The PDK used here is ASAP7 with modified .lib files: the timing, capacitance and power values were changed, while the .lef, .gds and wire RC files are unchanged. All results below are for the modified .lib, and differ from what the original PDK gives.

<file path="src/rtl/adder_tree_pkg.sv">
// Sizing helpers shared by the pipelined adder tree and its level stages.
package adder_tree_pkg;

  function automatic int clog2_ceil(input int n);
    int r;
    r = 0;
    for (int i = 0; i < 31; i++) begin
      if ((32'sd1 << i) < n) r = i + 32'sd1;
    end
    return r;
  endfunction

  // A single element still gets one register stage.
  function automatic int tree_levels(input int arr_l);
    return (clog2_ceil(arr_l) < 32'sd1) ? 32'sd1 : clog2_ceil(arr_l);
  endfunction

  function automatic int sum_width(input int data_depth, input int arr_l);
    return data_depth + clog2_ceil(arr_l);
  endfunction

  function automatic int level_nodes(input int arr_l, input int lvl);
    int r;
    r = arr_l;
    for (int i = 0; i < 64; i++) begin
      if (i < lvl) r = (r + 32'sd1) / 32'sd2;
    end
    return r;
  endfunction

  // Node width grows one bit per level, capped at the full sum width.
  function automatic int level_width(input int data_depth, input int arr_l, input int lvl);
    return data_depth + ((lvl < clog2_ceil(arr_l)) ? lvl : clog2_ceil(arr_l));
  endfunction

endpackage

</file>
<file path="src/rtl/adder_tree_level.sv">
// One registered pairwise-add stage of the adder tree; an odd leftover node
// is passed through width-extended.
module adder_tree_level #(
  parameter int IN_N   = 4,
  parameter int IN_W   = 8,
  parameter int OUT_W  = 9,
  parameter int SIGNED = 0,
  localparam int OUT_N = (IN_N + 1) / 2
) (
  input  logic                   clk,
  input  logic                   rst,
  input  logic                   en,
  input  logic                   in_valid,
  input  logic [IN_N*IN_W-1:0]   in_data,
  output logic                   out_valid,
  output logic [OUT_N*OUT_W-1:0] out_data
);

  logic [OUT_N*OUT_W-1:0] sum_s;

  for (genvar j = 0; j < OUT_N; j++) begin : g_node
    logic [OUT_W-1:0] a_s;
    logic [OUT_W-1:0] b_s;
    if (SIGNED != 0) begin : g_sext
      assign a_s = OUT_W'($signed(in_data[2*j*IN_W +: IN_W]));
    end else begin : g_zext
      assign a_s = OUT_W'(in_data[2*j*IN_W +: IN_W]);
    end
    if (2*j + 1 < IN_N) begin : g_pair
      if (SIGNED != 0) begin : g_sext
        assign b_s = OUT_W'($signed(in_data[(2*j+1)*IN_W +: IN_W]));
      end else begin : g_zext
        assign b_s = OUT_W'(in_data[(2*j+1)*IN_W +: IN_W]);
      end
    end else begin : g_odd
      assign b_s = '0;
    end
    assign sum_s[j*OUT_W +: OUT_W] = a_s + b_s;
  end

  // Stage register; every stage of the tree shares the same enable.
  always_ff @(posedge clk) begin
    if (rst) begin
      out_valid <= 1'b0;
      out_data  <= '0;
    end else if (en) begin
      out_valid <= in_valid;
      out_data  <= sum_s;
    end
  end

endmodule

</file>
<file path="src/rtl/pipe_adder_tree.sv">
// Pipelined balanced adder tree with valid/ready flow control.
// Define PIPE_ADDER_TREE_ACC_EN to add an in_last-delimited group accumulator.
module pipe_adder_tree
  import adder_tree_pkg::*;
#(
  parameter int DATA_DEPTH = 8,
  parameter int ARR_L      = 4,
  parameter int SIGNED     = 0,
  parameter int ACC_BITS   = 4,
  localparam int SUM_W     = sum_width(DATA_DEPTH, ARR_L),
  localparam int LEVELS    = tree_levels(ARR_L),
`ifdef PIPE_ADDER_TREE_ACC_EN
  localparam int OUT_W     = SUM_W + ACC_BITS
`else
  localparam int OUT_W     = SUM_W + 0 * ACC_BITS
`endif
) (
  input  logic                        clk,
  input  logic                        rst,
  input  logic                        in_valid,
  output logic                        in_ready,
  input  logic [DATA_DEPTH*ARR_L-1:0] in_data,
`ifdef PIPE_ADDER_TREE_ACC_EN
  input  logic                        in_last,
`endif
  output logic                        out_valid,
  input  logic                        out_ready,
  output logic [OUT_W-1:0]            out_sum
);

  logic             en_s;
  logic             tree_v_s;
  logic [SUM_W-1:0] tree_q_s;

  // The whole pipeline freezes only when a result is waiting on the consumer.
  assign en_s     = rst || !(out_valid && !out_ready);
  assign in_ready = en_s;

  for (genvar l = 1; l <= LEVELS; l++) begin : g_lvl
    localparam int IN_N  = level_nodes(ARR_L, l - 1);
    localparam int IN_W  = level_width(DATA_DEPTH, ARR_L, l - 1);
    localparam int OUT_N = level_nodes(ARR_L, l);
    localparam int OUT_W_L = level_width(DATA_DEPTH, ARR_L, l);
    logic                       vin_s;
    logic [IN_N*IN_W-1:0]       din_s;
    logic                       v_s;
    logic [OUT_N*OUT_W_L-1:0]   q_s;
    if (l == 1) begin : g_first
      assign vin_s = in_valid;
      assign din_s = in_data;
    end else begin : g_next
      assign vin_s = g_lvl[l-1].v_s;
      assign din_s = g_lvl[l-1].q_s;
    end
    adder_tree_level #(
      .IN_N   (IN_N),
      .IN_W   (IN_W),
      .OUT_W  (OUT_W_L),
      .SIGNED (SIGNED)
    ) u_level (
      .clk       (clk),
      .rst       (rst),
      .en        (en_s),
      .in_valid  (vin_s),
      .in_data   (din_s),
      .out_valid (v_s),
      .out_data  (q_s)
    );
  end

  assign tree_v_s = g_lvl[LEVELS].v_s;
  assign tree_q_s = g_lvl[LEVELS].q_s;

`ifdef PIPE_ADDER_TREE_ACC_EN
  logic [LEVELS-1:0] last_r;
  logic [OUT_W-1:0]  acc_r;
  logic [OUT_W-1:0]  tree_ext_s;
  logic [OUT_W-1:0]  total_s;

  if (SIGNED != 0) begin : g_acc_sext
    assign tree_ext_s = OUT_W'($signed(tree_q_s));
  end else begin : g_acc_zext
    assign tree_ext_s = OUT_W'(tree_q_s);
  end
  assign total_s = acc_r + tree_ext_s;

  // in_last travels alongside its beat through the tree levels.
  always_ff @(posedge clk) begin
    if (rst) begin
      last_r <= '0;
    end else if (en_s) begin
      last_r <= (last_r << 1) | LEVELS'(in_last);
    end
  end

  // Group accumulator: emits the running total on the last beat, then restarts.
  always_ff @(posedge clk) begin
    if (rst) begin
      acc_r     <= '0;
      out_valid <= 1'b0;
      out_sum   <= '0;
    end else if (en_s) begin
      if (tree_v_s && last_r[LEVELS-1]) begin
        out_sum   <= total_s;
        out_valid <= 1'b1;
        acc_r     <= '0;
      end else if (tree_v_s) begin
        acc_r     <= total_s;
        out_valid <= 1'b0;
      end else begin
        out_valid <= 1'b0;
      end
    end
  end
`else
  assign out_valid = tree_v_s;
  assign out_sum   = tree_q_s;
`endif

endmodule

</file>
<file path="config.mk">
export PLATFORM = asap7
export DESIGN_NAME = pipe_adder_tree
export DESIGN_NICKNAME = d
export VERILOG_FILES = /design/src/rtl/adder_tree_pkg.sv /design/src/rtl/adder_tree_level.sv /design/src/rtl/pipe_adder_tree.sv
export SDC_FILE = /design/constraint.sdc
export NUM_CORES = 1
export LEC_CHECK = 0
export BUFFER_PORTS_ARGS = -buffer_cell BUFx4_ASAP7_75t_R
export CORE_UTILIZATION = 52
export CORNER = WC
export DETAILED_ROUTE_END_ITERATION = 16
export PLACE_DENSITY = 0.79
export SYNTH_ARGS = -nofsm -noshare
export SYNTH_HDL_FRONTEND = slang
export SYNTH_SLANG_ARGS = --single-unit
export TNS_END_PERCENT = 10
export WC_NLDM_LIB_FILES = /design/modified/asap7sc7p5t_AO_RVT_SS_nldm_211120.lib /design/modified/asap7sc7p5t_INVBUF_RVT_SS_nldm_220122.lib /design/modified/asap7sc7p5t_OA_RVT_SS_nldm_211120.lib /design/modified/asap7sc7p5t_SIMPLE_RVT_SS_nldm_211120.lib /design/modified/asap7sc7p5t_SEQ_RVT_SS_nldm_220123.lib
</file>
<file path="constraint.sdc">
# times in ps, capacitances in fF
create_clock -name clk -period 360 [get_ports clk]
set_input_delay 36 -clock clk [delete_from_list [all_inputs] [get_ports clk]]
set_output_delay 36 -clock clk [all_outputs]
set_load 0.5 [all_outputs]
</file>
<file path="asap7_excerpts/config.mk">
# From asap7/config.mk (excerpt)
# A value set with ?= is a default, which the design's own settings replace.
export DONT_USE_CELLS          = *x1p*_ASAP7* *xp*_ASAP7*
export DONT_USE_CELLS          += SDF* ICG*
export IO_PLACER_H             ?= M4
export IO_PLACER_V             ?= M5
export PLACE_DENSITY ?= 0.60
export MIN_ROUTING_LAYER       ?= M2
export MIN_CLK_ROUTING_LAYER   ?= M4
export MAX_ROUTING_LAYER       ?= M7
</file>
<file path="asap7_excerpts/tech.lef">
# From asap7/lef/asap7_tech_1x_201209.lef (excerpt)
LAYER M2
  TYPE ROUTING ;
  DIRECTION HORIZONTAL ;
  WIDTH 0.018 ;
  PITCH 0.045 0.036 ;
END M2
LAYER M3
  TYPE ROUTING ;
  DIRECTION VERTICAL ;
  PITCH 0.036 ;
  WIDTH 0.018 ;
END M3
LAYER M4
  TYPE ROUTING ;
  DIRECTION HORIZONTAL ;
  PITCH 0.048 ;
  WIDTH 0.024 ;
END M4
LAYER M5
  TYPE ROUTING ;
  DIRECTION VERTICAL ;
  PITCH 0.048 ;
  WIDTH 0.024 ;
END M5
LAYER M6
  TYPE ROUTING ;
  DIRECTION HORIZONTAL ;
  PITCH 0.064 ;
  WIDTH 0.032 ;
END M6
LAYER M7
  TYPE ROUTING ;
  DIRECTION VERTICAL ;
  PITCH 0.064 ;
  WIDTH 0.032 ;
  TYPE ROUTING ;
  DIRECTION VERTICAL ;
END M7
# From asap7/lef/asap7sc7p5t_28_R_1x_220121a.lef (excerpt)
SITE asap7sc7p5t
  CLASS CORE ;
  SIZE 0.054 BY 0.270 ;
END asap7sc7p5t
</file>
<file path="asap7_excerpts/setRC.tcl">
# From asap7/setRC.tcl (excerpt)
# Resistance in kohm and capacitance in fF, per um of wire. Final timing uses extracted values instead.
set_layer_rc -layer M2 -resistance 4.62311E-02 -capacitance 1.84542E-01
set_layer_rc -layer M3 -resistance 3.63251E-02 -capacitance 1.53955E-01
set_layer_rc -layer M4 -resistance 2.03083E-02 -capacitance 1.89434E-01
set_layer_rc -layer M5 -resistance 1.93005E-02 -capacitance 1.71593E-01
set_layer_rc -layer M6 -resistance 1.18619E-02 -capacitance 1.76146E-01
set_layer_rc -layer M7 -resistance 1.25311E-02 -capacitance 1.47030E-01
set_wire_rc -signal -resistance 3.23151E-02 -capacitance 1.73323E-01
set_wire_rc -clock -resistance 5.13971E-02 -capacitance 1.44549E-01
</file>
<file path="asap7_excerpts/modified/cells.lib">
/* modified .lib: these are not the original PDK's values */
/* An excerpt, not the whole library; the values are the modified ones that the flow read. It holds,
   for a selection of cell families, the type with the most instances after synthesis of run 1. It
   also covers part of the worst setup path after layout of run 1. Delay tables are given for some
   arcs of that path, cut to the rows and columns near its slews and loads. Where several tables fit
   an arc's edges, the slowest sets its delay; tables that set no delay on this path are left out.
   The other tables are samples, cut to their first index points. Units and nominal conditions, the
   same in each file, are given once. Other cells, attributes and tables are omitted. */
/* /design/modified/asap7sc7p5t_AO_RVT_SS_nldm_211120.lib (modified) */
library (asap7sc7p5t_AO_RVT_SS_nldm_211120) {
  delay_model : table_lookup;
  capacitive_load_unit (1,ff);
  leakage_power_unit : "1pW";
  time_unit : "1ps";
  voltage_unit : "1V";
  nom_voltage : 0.63;
  lu_table_template (delay_template_7x7_x1) {
    variable_1 : input_net_transition;
    variable_2 : total_output_net_capacitance;
  }
  cell (AO21x1_ASAP7_75t_R) {
    area : 0.08748;
    leakage_power () {
      value : 1850.86;
    }
    pin (Y) {
      direction : output;
      function : "(A1 * A2) + (B)";
      timing () {
        related_pin : "A1";
        timing_sense : positive_unate;
        timing_type : combinational;
        cell_rise (delay_template_7x7_x1) {
          index_1 ("5, 10");
          index_2 ("0.72, 1.44, 2.88");
          values ( \
            "27.2287, 33.0228, 43.6978", \
            "28.6221, 34.4197, 45.0931" \
          );
        }
      }
    }
    pin (A1) {
      direction : input;
      capacitance : 0.40646;
    }
    pin (A2) {
      direction : input;
      capacitance : 0.417319;
    }
    pin (B) {
      direction : input;
      capacitance : 0.418021;
    }
  }
}
/* /design/modified/asap7sc7p5t_INVBUF_RVT_SS_nldm_220122.lib (modified) */
library (asap7sc7p5t_INVBUF_RVT_SS_nldm_211120) {
  lu_table_template (delay_template_7x7_x1) {
    variable_1 : input_net_transition;
    variable_2 : total_output_net_capacitance;
  }
  cell (BUFx2_ASAP7_75t_R) {
    area : 0.0729;
    leakage_power () {
      value : 1112.68;
    }
    pin (Y) {
      direction : output;
      function : "A";
      timing () {
        related_pin : "A";
        timing_sense : positive_unate;
        timing_type : combinational;
        cell_rise (delay_template_7x7_x1) {
          index_1 ("5, 10");
          index_2 ("1.44, 2.88");
          values ( \
            "19.2816, 23.4668", \
            "20.7803, 24.9842" \
          );
        }
      }
    }
    pin (A) {
      direction : input;
      capacitance : 0.491305;
    }
  }
  cell (INVx1_ASAP7_75t_R) {
    area : 0.04374;
    leakage_power () {
      value : 438.438;
    }
    pin (Y) {
      direction : output;
      function : "!A";
    }
    pin (A) {
      direction : input;
      capacitance : 0.671369;
    }
  }
  cell (INVx2_ASAP7_75t_R) {
    area : 0.05832;
    pin (Y) {
      direction : output;
      function : "!A";
      timing () {
        related_pin : "A";
        timing_sense : negative_unate;
        timing_type : combinational;
        cell_rise (delay_template_7x7_x1) {
          index_1 ("10, 20, 40");
          index_2 ("1.44, 2.88, 5.76");
          values ( \
            "10.834, 15.5436, 24.7352", \
            "14.2857, 19.1948, 28.382", \
            "18.9128, 25.7825, 35.8029" \
          );
        }
      }
    }
    pin (A) {
      direction : input;
      capacitance : 1.28686;
    }
  }
}
/* /design/modified/asap7sc7p5t_OA_RVT_SS_nldm_211120.lib (modified) */
library (asap7sc7p5t_OA_RVT_SS_nldm_211120) {
  lu_table_template (delay_template_7x7_x1) {
    variable_1 : input_net_transition;
    variable_2 : total_output_net_capacitance;
  }
  power_lut_template (power_template_7x7_x1) {
    variable_1 : input_transition_time;
    variable_2 : total_output_net_capacitance;
  }
  cell (OA211x2_ASAP7_75t_R) {
    area : 0.11664;
    leakage_power () {
      value : 1616.2;
    }
    pin (Y) {
      direction : output;
      function : "(A1 * B * C) + (A2 * B * C)";
      timing () {
        related_pin : "A1";
        timing_sense : positive_unate;
        timing_type : combinational;
        cell_fall (delay_template_7x7_x1) {
          index_1 ("10, 20");
          index_2 ("1.44, 2.88, 5.76");
          values ( \
            "38.473, 43.1733, 50.6457", \
            "40.2141, 44.9092, 52.3304" \
          );
        }
      }
      timing () {
        related_pin : "A2";
        timing_sense : positive_unate;
        timing_type : combinational;
        cell_fall (delay_template_7x7_x1) {
          index_1 ("10, 20, 40");
          index_2 ("1.44, 2.88");
          values ( \
            "38.505, 43.2141", \
            "40.3887, 45.0866", \
            "44.8523, 49.5498" \
          );
        }
      }
      internal_power () {
        related_pin : "C";
        when : "(!A1 * A2 * B)";
        rise_power (power_template_7x7_x1) {
          index_1 ("5, 10, 20");
          index_2 ("1.44, 2.88");
          values ( \
            "0.0951746, 0.0976688", \
            "0.0947272, 0.0972286", \
            "0.0939391, 0.0966392" \
          );
        }
      }
    }
    pin (A1) {
      direction : input;
      capacitance : 0.411791;
    }
    pin (A2) {
      direction : input;
      capacitance : 0.438077;
    }
    pin (B) {
      direction : input;
      capacitance : 0.332097;
    }
    pin (C) {
      direction : input;
      capacitance : 0.341392;
    }
  }
}
/* /design/modified/asap7sc7p5t_SIMPLE_RVT_SS_nldm_211120.lib (modified) */
library (asap7sc7p5t_SIMPLE_RVT_SS_nldm_211120) {
  lu_table_template (delay_template_7x7_x1) {
    variable_1 : input_net_transition;
    variable_2 : total_output_net_capacitance;
  }
  power_lut_template (power_template_7x7_x1) {
    variable_1 : input_transition_time;
    variable_2 : total_output_net_capacitance;
  }
  cell (AND2x2_ASAP7_75t_R) {
    area : 0.08748;
    leakage_power () {
      value : 1332.49;
    }
    pin (Y) {
      direction : output;
      function : "(A * B)";
      timing () {
        related_pin : "A";
        timing_sense : positive_unate;
        timing_type : combinational;
        cell_rise (delay_template_7x7_x1) {
          index_1 ("5, 10");
          index_2 ("1.44, 2.88, 5.76");
          values ( \
            "20.6821, 24.8291, 32.1331", \
            "21.7243, 25.8692, 33.1784" \
          );
        }
      }
    }
    pin (A) {
      direction : input;
      capacitance : 0.456446;
    }
    pin (B) {
      direction : input;
      capacitance : 0.500196;
    }
  }
  cell (FAx1_ASAP7_75t_R) {
    area : 0.20412;
    pin (CON) {
      direction : output;
      function : "(!A * !B) + (!A * !CI) + (!B * !CI)";
      timing () {
        related_pin : "B";
        timing_sense : negative_unate;
        timing_type : combinational;
        when : "(A * !CI)";
        cell_fall (delay_template_7x7_x1) {
          index_1 ("20, 40, 80");
          index_2 ("0.72, 1.44, 2.88");
          values ( \
            "25.5471, 31.7692, 43.7678", \
            "31.8245, 38.1265, 50.2589", \
            "41.9946, 50.0528, 63.3799" \
          );
        }
      }
    }
    pin (SN) {
      direction : output;
      function : "(A * B * !CI) + (A * !B * CI) + (!A * B * CI) + (!A * !B * !CI)";
    }
    pin (A) {
      direction : input;
      capacitance : 1.66461;
    }
    pin (B) {
      direction : input;
      capacitance : 1.82137;
    }
    pin (CI) {
      direction : input;
      capacitance : 1.38214;
    }
  }
  cell (MAJx2_ASAP7_75t_R) {
    area : 0.13122;
    leakage_power () {
      value : 1883.45;
    }
    pin (Y) {
      direction : output;
      function : "(A * B) + (A * C) + (B * C)";
    }
    pin (A) {
      direction : input;
      capacitance : 0.550321;
    }
    pin (B) {
      direction : input;
      capacitance : 1.03577;
    }
    pin (C) {
      direction : input;
      capacitance : 0.873795;
    }
  }
  cell (NAND2x1_ASAP7_75t_R) {
    area : 0.08748;
    leakage_power () {
      value : 622.139;
    }
    pin (Y) {
      direction : output;
      function : "(!A) + (!B)";
      timing () {
        related_pin : "A";
        timing_sense : negative_unate;
        timing_type : combinational;
        cell_rise (delay_template_7x7_x1) {
          index_1 ("5, 10");
          index_2 ("0.72, 1.44, 2.88");
          values ( \
            "17.9645, 23.6608, 34.8133", \
            "19.9377, 25.6829, 36.8818" \
          );
        }
      }
    }
    pin (A) {
      direction : input;
      capacitance : 1.10063;
    }
    pin (B) {
      direction : input;
      capacitance : 1.10009;
    }
  }
  cell (NOR2x1_ASAP7_75t_R) {
    area : 0.08748;
    leakage_power () {
      value : 879.144;
    }
    pin (Y) {
      direction : output;
      function : "(!A * !B)";
      timing () {
        related_pin : "A";
        timing_sense : negative_unate;
        timing_type : combinational;
        cell_rise (delay_template_7x7_x1) {
          index_1 ("5, 10");
          index_2 ("0.72, 1.44");
          values ( \
            "9.06405, 12.0866", \
            "10.1249, 13.1699" \
          );
        }
      }
    }
    pin (A) {
      direction : input;
      capacitance : 1.07183;
    }
    pin (B) {
      direction : input;
      capacitance : 1.08945;
    }
  }
  cell (OR3x1_ASAP7_75t_R) {
    area : 0.08748;
    leakage_power () {
      value : 672.974;
    }
    pin (Y) {
      direction : output;
      function : "(A) + (B) + (C)";
      timing () {
        related_pin : "A";
        timing_sense : positive_unate;
        timing_type : combinational;
        cell_fall (delay_template_7x7_x1) {
          index_1 ("5, 10, 20, 40");
          index_2 ("0.72, 1.44, 2.88");
          values ( \
            "45.1116, 51.2789, 61.3987", \
            "45.9343, 52.1238, 62.2415", \
            "48.4139, 54.6019, 64.7046", \
            "54.6228, 60.7724, 70.8811" \
          );
        }
      }
    }
    pin (A) {
      direction : input;
      capacitance : 0.510736;
    }
    pin (B) {
      direction : input;
      capacitance : 0.47514;
    }
    pin (C) {
      direction : input;
      capacitance : 0.475624;
    }
  }
  cell (XNOR2x2_ASAP7_75t_R) {
    area : 0.16038;
    leakage_power () {
      value : 2984.76;
    }
    pin (Y) {
      direction : output;
      function : "(A * B) + (!A * !B)";
      timing () {
        related_pin : "A";
        timing_sense : positive_unate;
        timing_type : combinational;
        when : "B";
        cell_rise (delay_template_7x7_x1) {
          index_1 ("5, 10, 20");
          index_2 ("1.44, 2.88, 5.76");
          values ( \
            "24.4917, 29.0116, 36.8213", \
            "25.5081, 30.0297, 37.8401", \
            "27.5114, 32.0247, 39.8375" \
          );
        }
      }
      internal_power () {
        related_pin : "B";
        when : "!A";
        rise_power (power_template_7x7_x1) {
          index_1 ("5, 10, 20");
          index_2 ("1.44, 2.88");
          values ( \
            "0.284656, 0.288718", \
            "0.282052, 0.286027", \
            "0.279482, 0.283481" \
          );
        }
      }
    }
    pin (A) {
      direction : input;
      capacitance : 0.748819;
    }
    pin (B) {
      direction : input;
      capacitance : 0.712797;
    }
  }
}
/* /design/modified/asap7sc7p5t_SEQ_RVT_SS_nldm_220123.lib (modified) */
library (asap7sc7p5t_SEQ_RVT_SS_nldm_220123) {
  lu_table_template (delay_template_7x7) {
    variable_1 : input_net_transition;
    variable_2 : total_output_net_capacitance;
  }
  power_lut_template (passive_power_template_7x1) {
    variable_1 : input_transition_time;
  }
  cell (DFFHQNx1_ASAP7_75t_R) {
    area : 0.2916;
    leakage_power () {
      value : 1794.5;
    }
    pin (QN) {
      direction : output;
      function : "IQN";
      timing () {
        related_pin : "CLK";
        timing_sense : non_unate;
        timing_type : rising_edge;
        cell_fall (delay_template_7x7) {
          index_1 ("10, 20, 40, 80");
          index_2 ("1.44, 2.88, 5.76");
          values ( \
            "62.4575, 72.7994, 87.8448", \
            "65.3163, 75.6507, 90.7023", \
            "70.7101, 81.0469, 96.1011", \
            "79.1082, 89.4406, 104.493" \
          );
        }
      }
    }
    pin (CLK) {
      direction : input;
      capacitance : 0.455571;
      internal_power () {
        when : "(!D * !QN)";
        fall_power (passive_power_template_7x1) {
          index_1 ("5, 10, 20");
          values ( \
            "0.491919, 0.489627, 0.485161" \
          );
        }
      }
    }
    pin (D) {
      direction : input;
      capacitance : 0.535221;
    }
    ff (IQN,IQNN) {
      clocked_on : "CLK";
      next_state : "!D";
    }
  }
}
</file>
# results with the modified .lib
# Use of the excerpt's cells after synthesis of run 1
# cell_type n total_area_um2
set synth_cells_by_type {}
lappend synth_cells_by_type {BUFx2 31 2.260}
lappend synth_cells_by_type {DFFHQNx1 30 8.748}
lappend synth_cells_by_type {NAND2x1 28 2.449}
lappend synth_cells_by_type {INVx1 27 1.181}
lappend synth_cells_by_type {OA211x2 25 2.916}
lappend synth_cells_by_type {XNOR2x2 19 3.047}
lappend synth_cells_by_type {OR3x1 17 1.487}
lappend synth_cells_by_type {MAJx2 12 1.575}
lappend synth_cells_by_type {AND2x2 8 0.700}
lappend synth_cells_by_type {AO21x1 7 0.612}
lappend synth_cells_by_type {NOR2x1 6 0.525}
lappend synth_cells_by_type {FAx1 4 0.816}
lappend synth_cells_by_type {INVx2 1 0.058}
lappend synth_cells_by_type {{types not in the excerpt (18)} 78 10.221}
lappend synth_cells_by_type {{all cells} 293 36.596}

# Slew, load and delay along the final worst setup path of run 1
# With extracted wires. A load is pins plus wire; the timer also models wire resistance, so a delay can differ from the table's value at that load.
dict set report layout_launch {
  path_kind {reg2reg}
  launch_clk_at_ps 56.5
}
# cell_type arc edges wire_delay_in_ps input_transition_ps output_load_fF cell_delay_ps
set layout_path_arcs {}
lappend layout_path_arcs {DFFHQNx1 {CLK -> QN} {rise -> fall} 0.0 34.7 2.07 73.7}
lappend layout_path_arcs {INVx2 {A -> Y} {fall -> rise} 0.2 37.6 2.46 23.0}
lappend layout_path_arcs {FAx1 {B -> CON} {rise -> fall} 0.1 27.1 1.68 36.0}
lappend layout_path_arcs {MAJx2 {C -> Y} {fall -> fall} 0.1 47.4 1.20 48.5}
lappend layout_path_arcs {MAJx2 {C -> Y} {fall -> fall} 0.1 17.7 1.27 41.6}
lappend layout_path_arcs {OA211x2 {A1 -> Y} {fall -> fall} 0.1 17.6 2.23 42.3}
lappend layout_path_arcs {OA211x2 {A2 -> Y} {fall -> fall} 0.2 22.0 0.54 37.9}
lappend layout_path_arcs {OR3x1 {A -> Y} {fall -> fall} 0.0 15.2 0.56 45.9}
dict set report layout_capture {
  t_arrival_ps 406.2
  required_time_ps 413.8
  path_slack_ps 7.6
}

# results with the modified .lib
==> impl_metrics.csv, run 1 <==
group,metric,value,unit
status,status,"finished, final reports clean",
timing,finalCriticalPeriod,352,ps
worst_setup_path,worst_setup_path_start_kind,"flip-flop",
clock_tree,root_buffer,"BUFx2",
synth,ys_seq_elements,30,
power_and_ir_drop,p_leak,337,nW
worst_setup_path,endpoint_kind,"flip-flop",
timing,finClkSkew,4.93,ps
synth,synth_most_common_cell,"BUFx2",
floorplanning,fp-row-count,30,
power_and_ir_drop,pwr-share-comb,0.376,
detailed_routing,dr.first_iter.drc_count,75,
global_routing,grt_pass1_wl,1.02,mm
global_routing,grt_pass1_vias,2484,
layout,drive_gt1_frac,0.547,
timing,finalHoldViolCount,0,
placed_design,dpl.hpwl,484,microns
clock_tree,clk_latency,57,ps
power_and_ir_drop,max-vdd-ir-drop,1.68,mV
layout,area_growth,17.7,%
synth,async_flop_share,0,
layout,layout.nets,372,
layout,layout.cells.non_filler,393,
timing,finalSetupViolCount,0,
detailed_routing,ant_nets,0,
clock_tree,cts_tree,"built",
clock_tree,clkTransAtPathRegs,36,ps
synth,netlist.area_leader.share,0.239,
synth,syn_avg_cell_area,0.125,sq um
placed_design,io_buffers,47,
synth,synth_largest_area_cell,"DFFHQNx1",
detailed_routing,routed-via-count,2513,
global_routing,grt_max_degree,42,
synth,synth_area,36.6,sq um
synth,synth_cell_type_count,31,
timing,tns,0,ps
global_routing,grt_util_all_layers,0.0706,
synth,synthSimpleGateAreaFrac,0.202,
layout,fillers,345,
floorplanning,die_width,10.4,microns
clock_tree,cts-htree-levels,2,
floorplanning,start_util,0.543,
global_routing,grt_overflow,0,
timing,drv_slew,0,
hold_path,hp-class,"primary input to flip-flop",
layout,n_antenna_cell,0,
clock_tree,cts_sinks,30,
power_and_ir_drop,pwr-share-clk,0.179,
worst_setup_path,slowest_delay,74,ps
synth,synth_comb_area_leader,"compound AO/OA/AOI/OAI gates",
timing,worst_pin_slew,92.0,ps
synth,synth_fa_ha_area_frac,0.0653,
synth,yosysWarnings,1,
floorplanning,die-area,108,sq um
worst_setup_path,critPathBufInv,1,
synth,synth_area_leaders,"DFFHQNx1 (24%), XNOR2x2 (8.3%), OA211x2 (8.0%)",
synth,synth_compound_area_frac,0.238,
detailed_routing,wirelength,600,microns
power_and_ir_drop,power_switching,77.7,uW
worst_setup_path,path_cells,"INVx2 -> FAx1 -> MAJx2 -> MAJx2 -> OA211x2 -> OA211x2 -> OR3x1",
floorplanning,core_area,67.4,sq um
timing,fmax,2.84,GHz
power_and_ir_drop,p_sw_frac,0.305,
floorplanning,die_h,10.4,microns
power_and_ir_drop,sequentialPowerShare,0.446,
floorplanning,io_pins,48,
worst_setup_path,crit_family,"adder cells",
timing,slew_headroom,0.712,
placed_design,gp_congestion,0.528,
worst_setup_path,crit_slowest_cell,"DFFHQNx1",
detailed_routing,drt_pre_antenna_iters,4,
synth,ys.flop_type,"DFFHQNx1",
detailed_routing,avgViaCountPerCell,6.39,
synth,syn_inst,293,
worst_setup_path,cp.required,414,ps
synth,synthTopCellsByCount,"BUFx2 (31), DFFHQNx1 (30), NAND2x1 (28)",
power_and_ir_drop,internal_power,177,uW
synth,synth_seq_area_share,0.239,
worst_setup_path,crit_arrival,406,ps
worst_setup_path,worstSetupPathType,"flip-flop to flip-flop",
synth,synth-xor-area-share,0.153,
job,drv_cap,0,
timing,post-route-period-util,0.979,
clock_tree,clk_path_buf_depth,2,
detailed_routing,drc_errors,0,
power_and_ir_drop,power.density,5910,mW/mm^2
worst_setup_path,cp_max_fo,2,
synth,synthesis.nets,333,
placed_design,dp.cells,383,
clock_tree,numCtsBuffers,5,
detailed_routing,wl_per_cell,1.53,microns
metal layers:
metal | track usage | wire length (microns) | share of wire | up-vias
M1 | - | - | - | 1056
M2 | 0.144 | 228 | 0.38 | 1324
M3 | 0.148 | 302 | 0.50 | 100
M4 | 0.0160 | 33 | 0.055 | 33
M5 | 0.0340 | 36 | 0.060 | 0
M6 | 0 | 0 | 0 | 0
M7 | 0 | 0 | 0 | -
power by group through the flow:
stage	Combinational, mW	Sequential (mW)	Clock [mW]
global route	0.101	0.114	0.0484
global placement	0.0940	0.116	0
floorplan	0.0760	0.115	0
detailed placement	0.0951	0.116	0
CTS	0.0953	0.113	0.0461
finish	0.0957	0.113	0.0455
logic make-up (layout without fill, tap and decap cells):
logic type	after synthesis	count (layout)
AOI/OAI and AO/OA	69	69
xor gates and xnor gates	35	35
adders and majority gates	16	16
buffers and inverters	61	101
DFF	30	30
and+or+nand+nor	82	82
timing repair:
item / 4_1_cts / 5_1_grt
cloned: 0 / 0
pin swaps: 1 / 1
hold buffers: 0 / 0
endpoints found under the setup margin: 1 / 1
setup buffers: 0 / 2
gates resized for setup: 0 / 2
worst register-to-register path: cells and delay by family, from the launching register on:
family,cells,stage delay [ps]
and+or+nand+nor,1,46
DFF,1,74
AOI/OAI and AO/OA,2,80
buffers and inverters,1,23
adders and majority gates,3,126
area by class of cell:
| type | count | area, sq um | share of cell area |
|---|---|---|---|
| clock buffers | 8 | 0.714 | 0.0166 |
| inverters | 28 | 1.27 | 0.0294 |
| multi-input cells | 202 | 24.2 | 0.561 |
| flip-flops and latches | 30 | 8.75 | 0.203 |
| well taps | 60 | 1.75 | 0.0406 |
| repair buffers | 65 | 6.43 | 0.149 |
path summary, 6_finish.rpt:
check / start / endpoint / slack (ps) / cells past startpoint
worst max-delay path: g_lvl[1].u_level.out_data[1]$_SDFFE_PP0P_ / g_lvl[2].u_level.out_data[8]$_SDFFE_PP0P_ / 8 / 7
worst min-delay path: rst / g_lvl[2].u_level.out_valid$_SDFFE_PP0P_ / 17 / 2
worst max register to register: g_lvl[1].u_level.out_data[1]$_SDFFE_PP0P_ / g_lvl[2].u_level.out_data[8]$_SDFFE_PP0P_ / 8 / 7
worst min register to register: g_lvl[1].u_level.out_valid$_SDFFE_PP0P_ / g_lvl[2].u_level.out_valid$_SDFFE_PP0P_ / 68 / 1
flip-flops by register name, summed over array words and instances (netlist names):
signal / cells
g_lvl.u_level.out_data: 28
g_lvl.u_level.out_valid: 2
layout by cell type (no fill, tap or decap), types with 5 or more instances in the layout:
cell type / instances
AND2x2: 7
AO21x1: 7
AO221x1: 5
AO22x1: 6
AOI211x1: 5
BUFx2: 5
BUFx3: 17
BUFx4: 47
DFFHQNx1: 30
INVx1: 25
MAJx2: 12
NAND2x1: 28
NOR2x1: 6
OA211x2: 25
OA21x2: 8
OR2x2: 12
OR3x1: 17
XNOR2x2: 19
XOR2x2: 16
per-stage QoR:
step / instance area (sq um) / util / total power [mW] / setup slack, ps / hold WS [ps]
detailed placement: 42.2 / 0.626 / 0.212 / -36.4 / 69.1
finish: 43.1 / 0.640 / 0.255 / 7.59 / 16.6
global route: 43.1 / 0.640 / 0.264 / -1.77 / 14.7
floorplan: 36.7 / - / 0.191 / -0.716 / 66.9
global placement: 42.2 / 0.626 / 0.210 / -31.5 / 69.1
CTS: 42.9 / 0.637 / 0.255 / 3.03 / 15.5
Note: power is estimated with default switching activity, not from simulation.
==> run 2: changes to the inputs <==
Settings changed: RECOVER_POWER set to 100.
# results with the modified .lib
==> run 2 against run 1 <==
  * Hold slack improved by 0.12 ps
  * Global-route usage unchanged
  * Critical path depth unchanged
  * Die area unchanged
  * Clock skew increased by 0.11 ps
  * Register-to-register slack about the same
  * Setup slack improved by 1.4 ps
  * Power decreased by 0.29%
  * Clock power about the same
  * Via count decreased by 0.12%
  * Combinational power decreased by 0.7%
  * Non-clock buffer count unchanged
  * Critical path type unchanged
==> impl_metrics.csv, run 2 (synthesis results as in run 1) <==
group,metric,value,unit
timing,hold_ws,16.7,ps
floorplanning,die_h,10.4,microns
detailed_routing,drc_errors,0,
worst_setup_path,cp_max_fo,2,
layout,layout.cells.non_filler,393,
timing,finalCriticalPeriod,351,ps
worst_setup_path,endpoint_kind,"flip-flop",
layout,layout.nets,372,
placed_design,dpl.hpwl,484,microns
clock_tree,clk_latency,58,ps
timing,drv_slew,0,
layout,top_regs,"g_lvl.u_level.out_data: 28 flops, g_lvl.u_level.out_valid: 2 flops",
clock_tree,root_buffer,"BUFx2",
placed_design,dp.cells,383,
floorplanning,fp-row-count,30,
detailed_routing,drt_pre_antenna_iters,4,
detailed_routing,dr.first_iter.drc_count,63,
detailed_routing,ant_nets,0,
hold_path,hp-class,"primary input to flip-flop",
hold_path,holdPathEnd,"g_lvl[2].u_level.out_valid$_SDFFE_PP0P_",
placed_design,place_area,42.2,sq um
layout,n_antenna_cell,0,
hold_path,holdCritStartpoint,"rst",
clock_tree,cts_tree,"built",
detailed_routing,routed-via-count,2510,
power_and_ir_drop,p_leak,334,nW
global_routing,grt_util_all_layers,0.0706,
floorplanning,start_util,0.543,
timing,fmax,2.85,GHz
placed_design,io_buffers,47,
timing,finalHoldViolCount,0,
detailed_routing,wl_per_cell,1.52,microns
power_and_ir_drop,power.density,5920,mW/mm^2
global_routing,grt_most_used_layer,"M3",
layout,final_util,0.637,
job,drv_cap,0,
timing,finalSetupViolCount,0,
global_routing,grt_util_m3,0.148,
timing,finClkSkew,5.04,ps
clock_tree,clkTransAtPathRegs,36,ps
worst_setup_path,r2r-start,"g_lvl[1].u_level.out_data[1]$_SDFFE_PP0P_",
worst_setup_path,worstSetupPathType,"flip-flop to flip-flop",
timing,post-route-period-util,0.975,
layout,mostFrequentLayoutCells,"BUFx4 (47), DFFHQNx1 (30), NAND2x1 (28)",
floorplanning,io_pins,48,
clock_tree,numCtsBuffers,5,
worst_setup_path,crit_arrival,405,ps
global_routing,grtUsagem2,0.144,
floorplanning,core_area,67.4,sq um
timing,worst_pin_slew,92.2,ps
layout,drive_gt1_frac,0.547,
worst_setup_path,regToRegSetupSlack,9,ps
placed_design,gp_congestion,0.528,
layout,largest_register_ffs,28,
layout,mostFrequentLayoutCell,"BUFx4",
clock_tree,clk_path_buf_depth,2,
global_routing,grt_overflow,0,
global_routing,grt_pass1_wl,1.02,mm
clock_tree,cts_sinks,30,
global_routing,grt_max_degree,42,
status,status,"finished, final reports clean",
layout,area_growth,17.3,%
detailed_routing,avgViaCountPerCell,6.39,
timing,tns,0,ps
floorplanning,die_width,10.4,microns
layout,top_register,"g_lvl.u_level.out_data",
layout,fin_area,42.9,sq um
hold_path,hold_depth,2,
global_routing,grt_util_m4,0.0160,
power_and_ir_drop,max-vdd-ir-drop,1.68,mV
worst_setup_path,cp.required,414,ps
floorplanning,die-area,108,sq um
timing,slew_headroom,0.712,
worst_setup_path,r2r_cells,7,
global_routing,grt_pass1_vias,2484,
worst_setup_path,reg2reg_to,"g_lvl[2].u_level.out_data[8]$_SDFFE_PP0P_",
worst_setup_path,worst_setup_path_start_kind,"flip-flop",
detailed_routing,wirelength,599,microns
clock_tree,cts-htree-levels,2,
## run 2: cell count changes in the layout (fill, tap and decap cells not counted)
cell / before / now
BUFx2: 5 / 12
BUFx3: 17 / 10
AND2x2: 7 / 8
AND2x4: 1 / 0
## run 2: report_power, final
group / internal (mW) / switching, mW
Combinational: 0.0549 / 0.0398
Clock: 0.0185 / 0.0269
Sequential: 0.103 / 0.0109
Total: 0.176 / 0.0776
## run 2: critical path, cell delays in order, from the launching register on
cell and delay [ps]:
DFFHQNx1 73, INVx2 23, FAx1 36, MAJx2 49
MAJx2 41, OA211x2 42, OA211x2 38, OR3x1 46
## run 2: metrics by stage
stage	setup slack [ps]	power (mW)
2_1_floorplan	-0.716	0.191
3_3_place_gp	-31.5	0.210
3_5_place_dp	-36.4	0.212
4_1_cts	3.03	0.255
5_1_grt	-0.603	0.263
6_report	8.94	0.254
## run 2: layout make-up
type,count,area (sq um)
Timing Repair Buffer,65,6.33
Clock buffer,8,0.714
Fill cell,350,24.4
Sequential cell,30,8.75
Multi-Input combinational cell,202,24.1
Inverter,28,1.27
Tap cell,60,1.75
## run 2: how the worst max path moves through the flow
stage | from | to | slack, ps | depth (start not counted)
floorplan | in_data[16] | g_lvl[1].u_level.out_data[14]$_SDFFE_PP0P_ | -0.7 | 10
global route | g_lvl[1].u_level.out_data[1]$_SDFFE_PP0P_ | g_lvl[2].u_level.out_data[8]$_SDFFE_PP0P_ | -0.6 | 7
CTS | g_lvl[1].u_level.out_data[1]$_SDFFE_PP0P_ | g_lvl[2].u_level.out_data[8]$_SDFFE_PP0P_ | 3 | 7
finish | g_lvl[1].u_level.out_data[1]$_SDFFE_PP0P_ | g_lvl[2].u_level.out_data[8]$_SDFFE_PP0P_ | 9 | 7
detailed placement | in_data[16] | g_lvl[1].u_level.out_data[16]$_SDFFE_PP0P_ | -36 | 10
global placement | in_data[16] | g_lvl[1].u_level.out_data[16]$_SDFFE_PP0P_ | -31 | 10
## run 2: repair_timing
item | CTS | global route
hold buffers | 0 | 0
pin swaps | 1 | 1
setup buffers | 0 | 2
endpoints found under the setup margin | 1 | 1
gates resized for setup | 0 | 2
## run 2: layer usage
layer,vias up,routed length (microns)
M1,1056,-
M2,1321,227
M3,100,302
M4,33,33
M5,0,36
M6,0,0
M7,-,0
==> run 3: changes to the inputs <==
Settings changed: PLACE_DENSITY 0.79 to unset, PLACE_DENSITY_LB_ADDON set to 0.12.
# results with the modified .lib
==> run 3 against run 2 <==
  * Clock skew decreased by 0.92 ps
  * Clock-buffer cell count is 1 lower
  * Die area stayed put
  * Combinational power increased by 0.8%
  * Sequential cell count unchanged
  * Final area is 0.24% higher
  * Via count shrank 1.2%
  * Routed wire length grew 0.17%
  * Hold slack gained 0.54 ps
  * Critical endpoint unchanged
==> impl_metrics.csv, run 3 (synthesis results as in run 1) <==
group,metric,value,unit
placed_design,dp_slack,-38.1,ps
worst_setup_path,crit_arrival,403,ps
clock_tree,root_buffer,"BUFx2",
layout,final_util,0.639,
power_and_ir_drop,max-vdd-ir-drop,1.59,mV
detailed_routing,dr.first_iter.drc_count,45,
power_and_ir_drop,p_leak,335,nW
power_and_ir_drop,sequentialPowerShare,0.453,
detailed_routing,dr_wl_m3,286,microns
timing,worst_pin_slew,101,ps
layout,top_register,"g_lvl.u_level.out_data",
global_routing,grt_max_degree,42,
power_and_ir_drop,pwr-share-comb,0.383,
timing,drv_slew,0,
floorplanning,die-area,108,sq um
clock_tree,numCtsBuffers,5,
worst_setup_path,endpoint_kind,"flip-flop",
detailed_routing,wirelength,600,microns
layout,mostFrequentLayoutCell,"BUFx4",
detailed_routing,ant_nets,0,
worst_setup_path,slowest_delay,68,ps
timing,rsz0062_at_grt,"false",
timing,finClkSkew,4.11,ps
detailed_routing,wl_per_cell,1.52,microns
clock_tree,clk_path_buf_depth,2,
layout,area_growth,17.6,%
clock_tree,clkTransAtPathRegs,37,ps
worst_setup_path,worstSetupPathType,"flip-flop to flip-flop",
global_routing,grt_pass1_vias,2426,
hold_path,hold_depth,2,
job,drv_cap,0,
worst_setup_path,crit_slowest_cell,"DFFHQNx1",
detailed_routing,avgViaCountPerCell,6.28,
placed_design,gp_congestion,0.527,
layout,n_antenna_cell,0,
timing,finalCriticalPeriod,348,ps
floorplanning,core_area,67.4,sq um
clock_tree,cts_tree,"built",
floorplanning,fp-row-count,30,
floorplanning,io_pins,48,
timing,slew_headroom,0.686,
floorplanning,die_h,10.4,microns
layout,mostFrequentLayoutCells,"BUFx4 (47), DFFHQNx1 (30), NAND2x1 (28)",
power_and_ir_drop,power.density,5820,mW/mm^2
worst_setup_path,cp_max_fo,2,
floorplanning,start_util,0.543,
power_and_ir_drop,internal_power,173,uW
global_routing,grt_util_all_layers,0.0731,
worst_setup_path,cp.required,415,ps
detailed_routing,dr_wl_m4,42,microns
power_and_ir_drop,p_sw_frac,0.309,
clock_tree,holdBufCountCts,0,
clock_tree,cts-htree-levels,2,
worst_setup_path,path_cells,"INVx1 -> FAx1 -> MAJx2 -> MAJx2 -> OA211x2 -> OA211x2 -> OR3x1",
hold_path,hp-class,"primary input to flip-flop",
detailed_routing,drt_pre_antenna_iters,4,
timing,fmax,2.87,GHz
worst_setup_path,worst_setup_path_start_kind,"flip-flop",
worst_setup_path,r2r_cells,7,
global_routing,grt_overflow,0,
timing,finalHoldViolCount,0,
floorplanning,die_width,10.4,microns
power_and_ir_drop,power_switching,77.3,uW
layout,largest_register_ffs,28,
clock_tree,cts_sinks,30,
placed_design,io_buffers,47,
layout,top_regs,"g_lvl.u_level.out_data: 28 flops, g_lvl.u_level.out_valid: 2 flops",
placed_design,dpl.hpwl,490,microns
detailed_routing,routed-via-count,2479,
detailed_routing,wl_m2,247,microns
status,status,"finished, final reports clean",
detailed_routing,routed.top_layer,"M5",
global_routing,grt_pass1_wl,1.05,mm
layout,drive_gt1_frac,0.546,
clock_tree,clk_latency,57,ps
power_and_ir_drop,pwr-share-clk,0.165,
layout,layout.nets,374,
timing,finalSetupViolCount,0,
timing,post-route-period-util,0.967,
detailed_routing,drc_errors,0,
timing,setup_slack,11.7,ps
## run 3: stage by stage
step / power, mW / cell area (sq um) / TNS (ps) / hold WS, ps / instances
after floorplan: 0.191 / 36.7 / -0.716 / 66.9 / 293
after global placement: 0.212 / 42.4 / -70.4 / 72.9 / 386
after detailed placement: 0.213 / 42.4 / -76.5 / 73.7 / 386
after CTS: 0.252 / 43.0 / 0 / 15.6 / 394
after global routing: 0.260 / 43.0 / 0 / 15.1 / 395
final: 0.250 / 43.0 / 0 / 17.3 / 395
## run 3: path summary, 6_finish.rpt
| path | startpoint | to | slack [ps] |
|---|---|---|---|
| worst max-delay path | g_lvl[1].u_level.out_data[10]$_SDFFE_PP0P_ | g_lvl[2].u_level.out_data[8]$_SDFFE_PP0P_ | 12 |
| worst min register to register | g_lvl[1].u_level.out_valid$_SDFFE_PP0P_ | g_lvl[2].u_level.out_valid$_SDFFE_PP0P_ | 73 |
| worst max register to register | g_lvl[1].u_level.out_data[10]$_SDFFE_PP0P_ | g_lvl[2].u_level.out_data[8]$_SDFFE_PP0P_ | 12 |
| worst min-delay path | rst | g_lvl[2].u_level.out_data[9]$_SDFFE_PP0P_ | 17 |
## run 3: power groups by stage
stage	clock network, mW	logic [mW]	registers, mW
after global routing	0.0444	0.101	0.114
after floorplan	0	0.0760	0.115
final	0.0412	0.0958	0.113
after global placement	0	0.0956	0.116
after detailed placement	0	0.0965	0.117
after CTS	0.0416	0.0966	0.113
## run 3: what timing repair did
item,4_1_cts,5_1_grt
hold endpoints to repair,0,0
setup buffers,0,1
setup endpoints to repair,0,2
resized for setup,0,1
## run 3: final cells by class
type | count | area, sq um
well taps | 60 | 1.75
repair buffers | 67 | 6.55
clock buffers | 7 | 0.554
fillers | 399 | 24.3
inverters | 28 | 1.25
clock inverters | 1 | 0.0583
flip-flops and latches | 30 | 8.75
multi-input cells | 202 | 24.1
## run 3: critical path: cells and delay by family, from the launching register on
kind | cells | cell delay (ps)
fa+ha+maj | 3 | 127
compound gates | 2 | 76
flops | 1 | 68
simple gates | 1 | 46
buf+inv | 1 | 29
## run 3: per-layer routing
metal	global-route usage	up-vias
M7	0	-
M6	0	0
M5	0.0309	0
M4	0.0231	26
M3	0.142	95
M2	0.161	1298
M1	-	1060
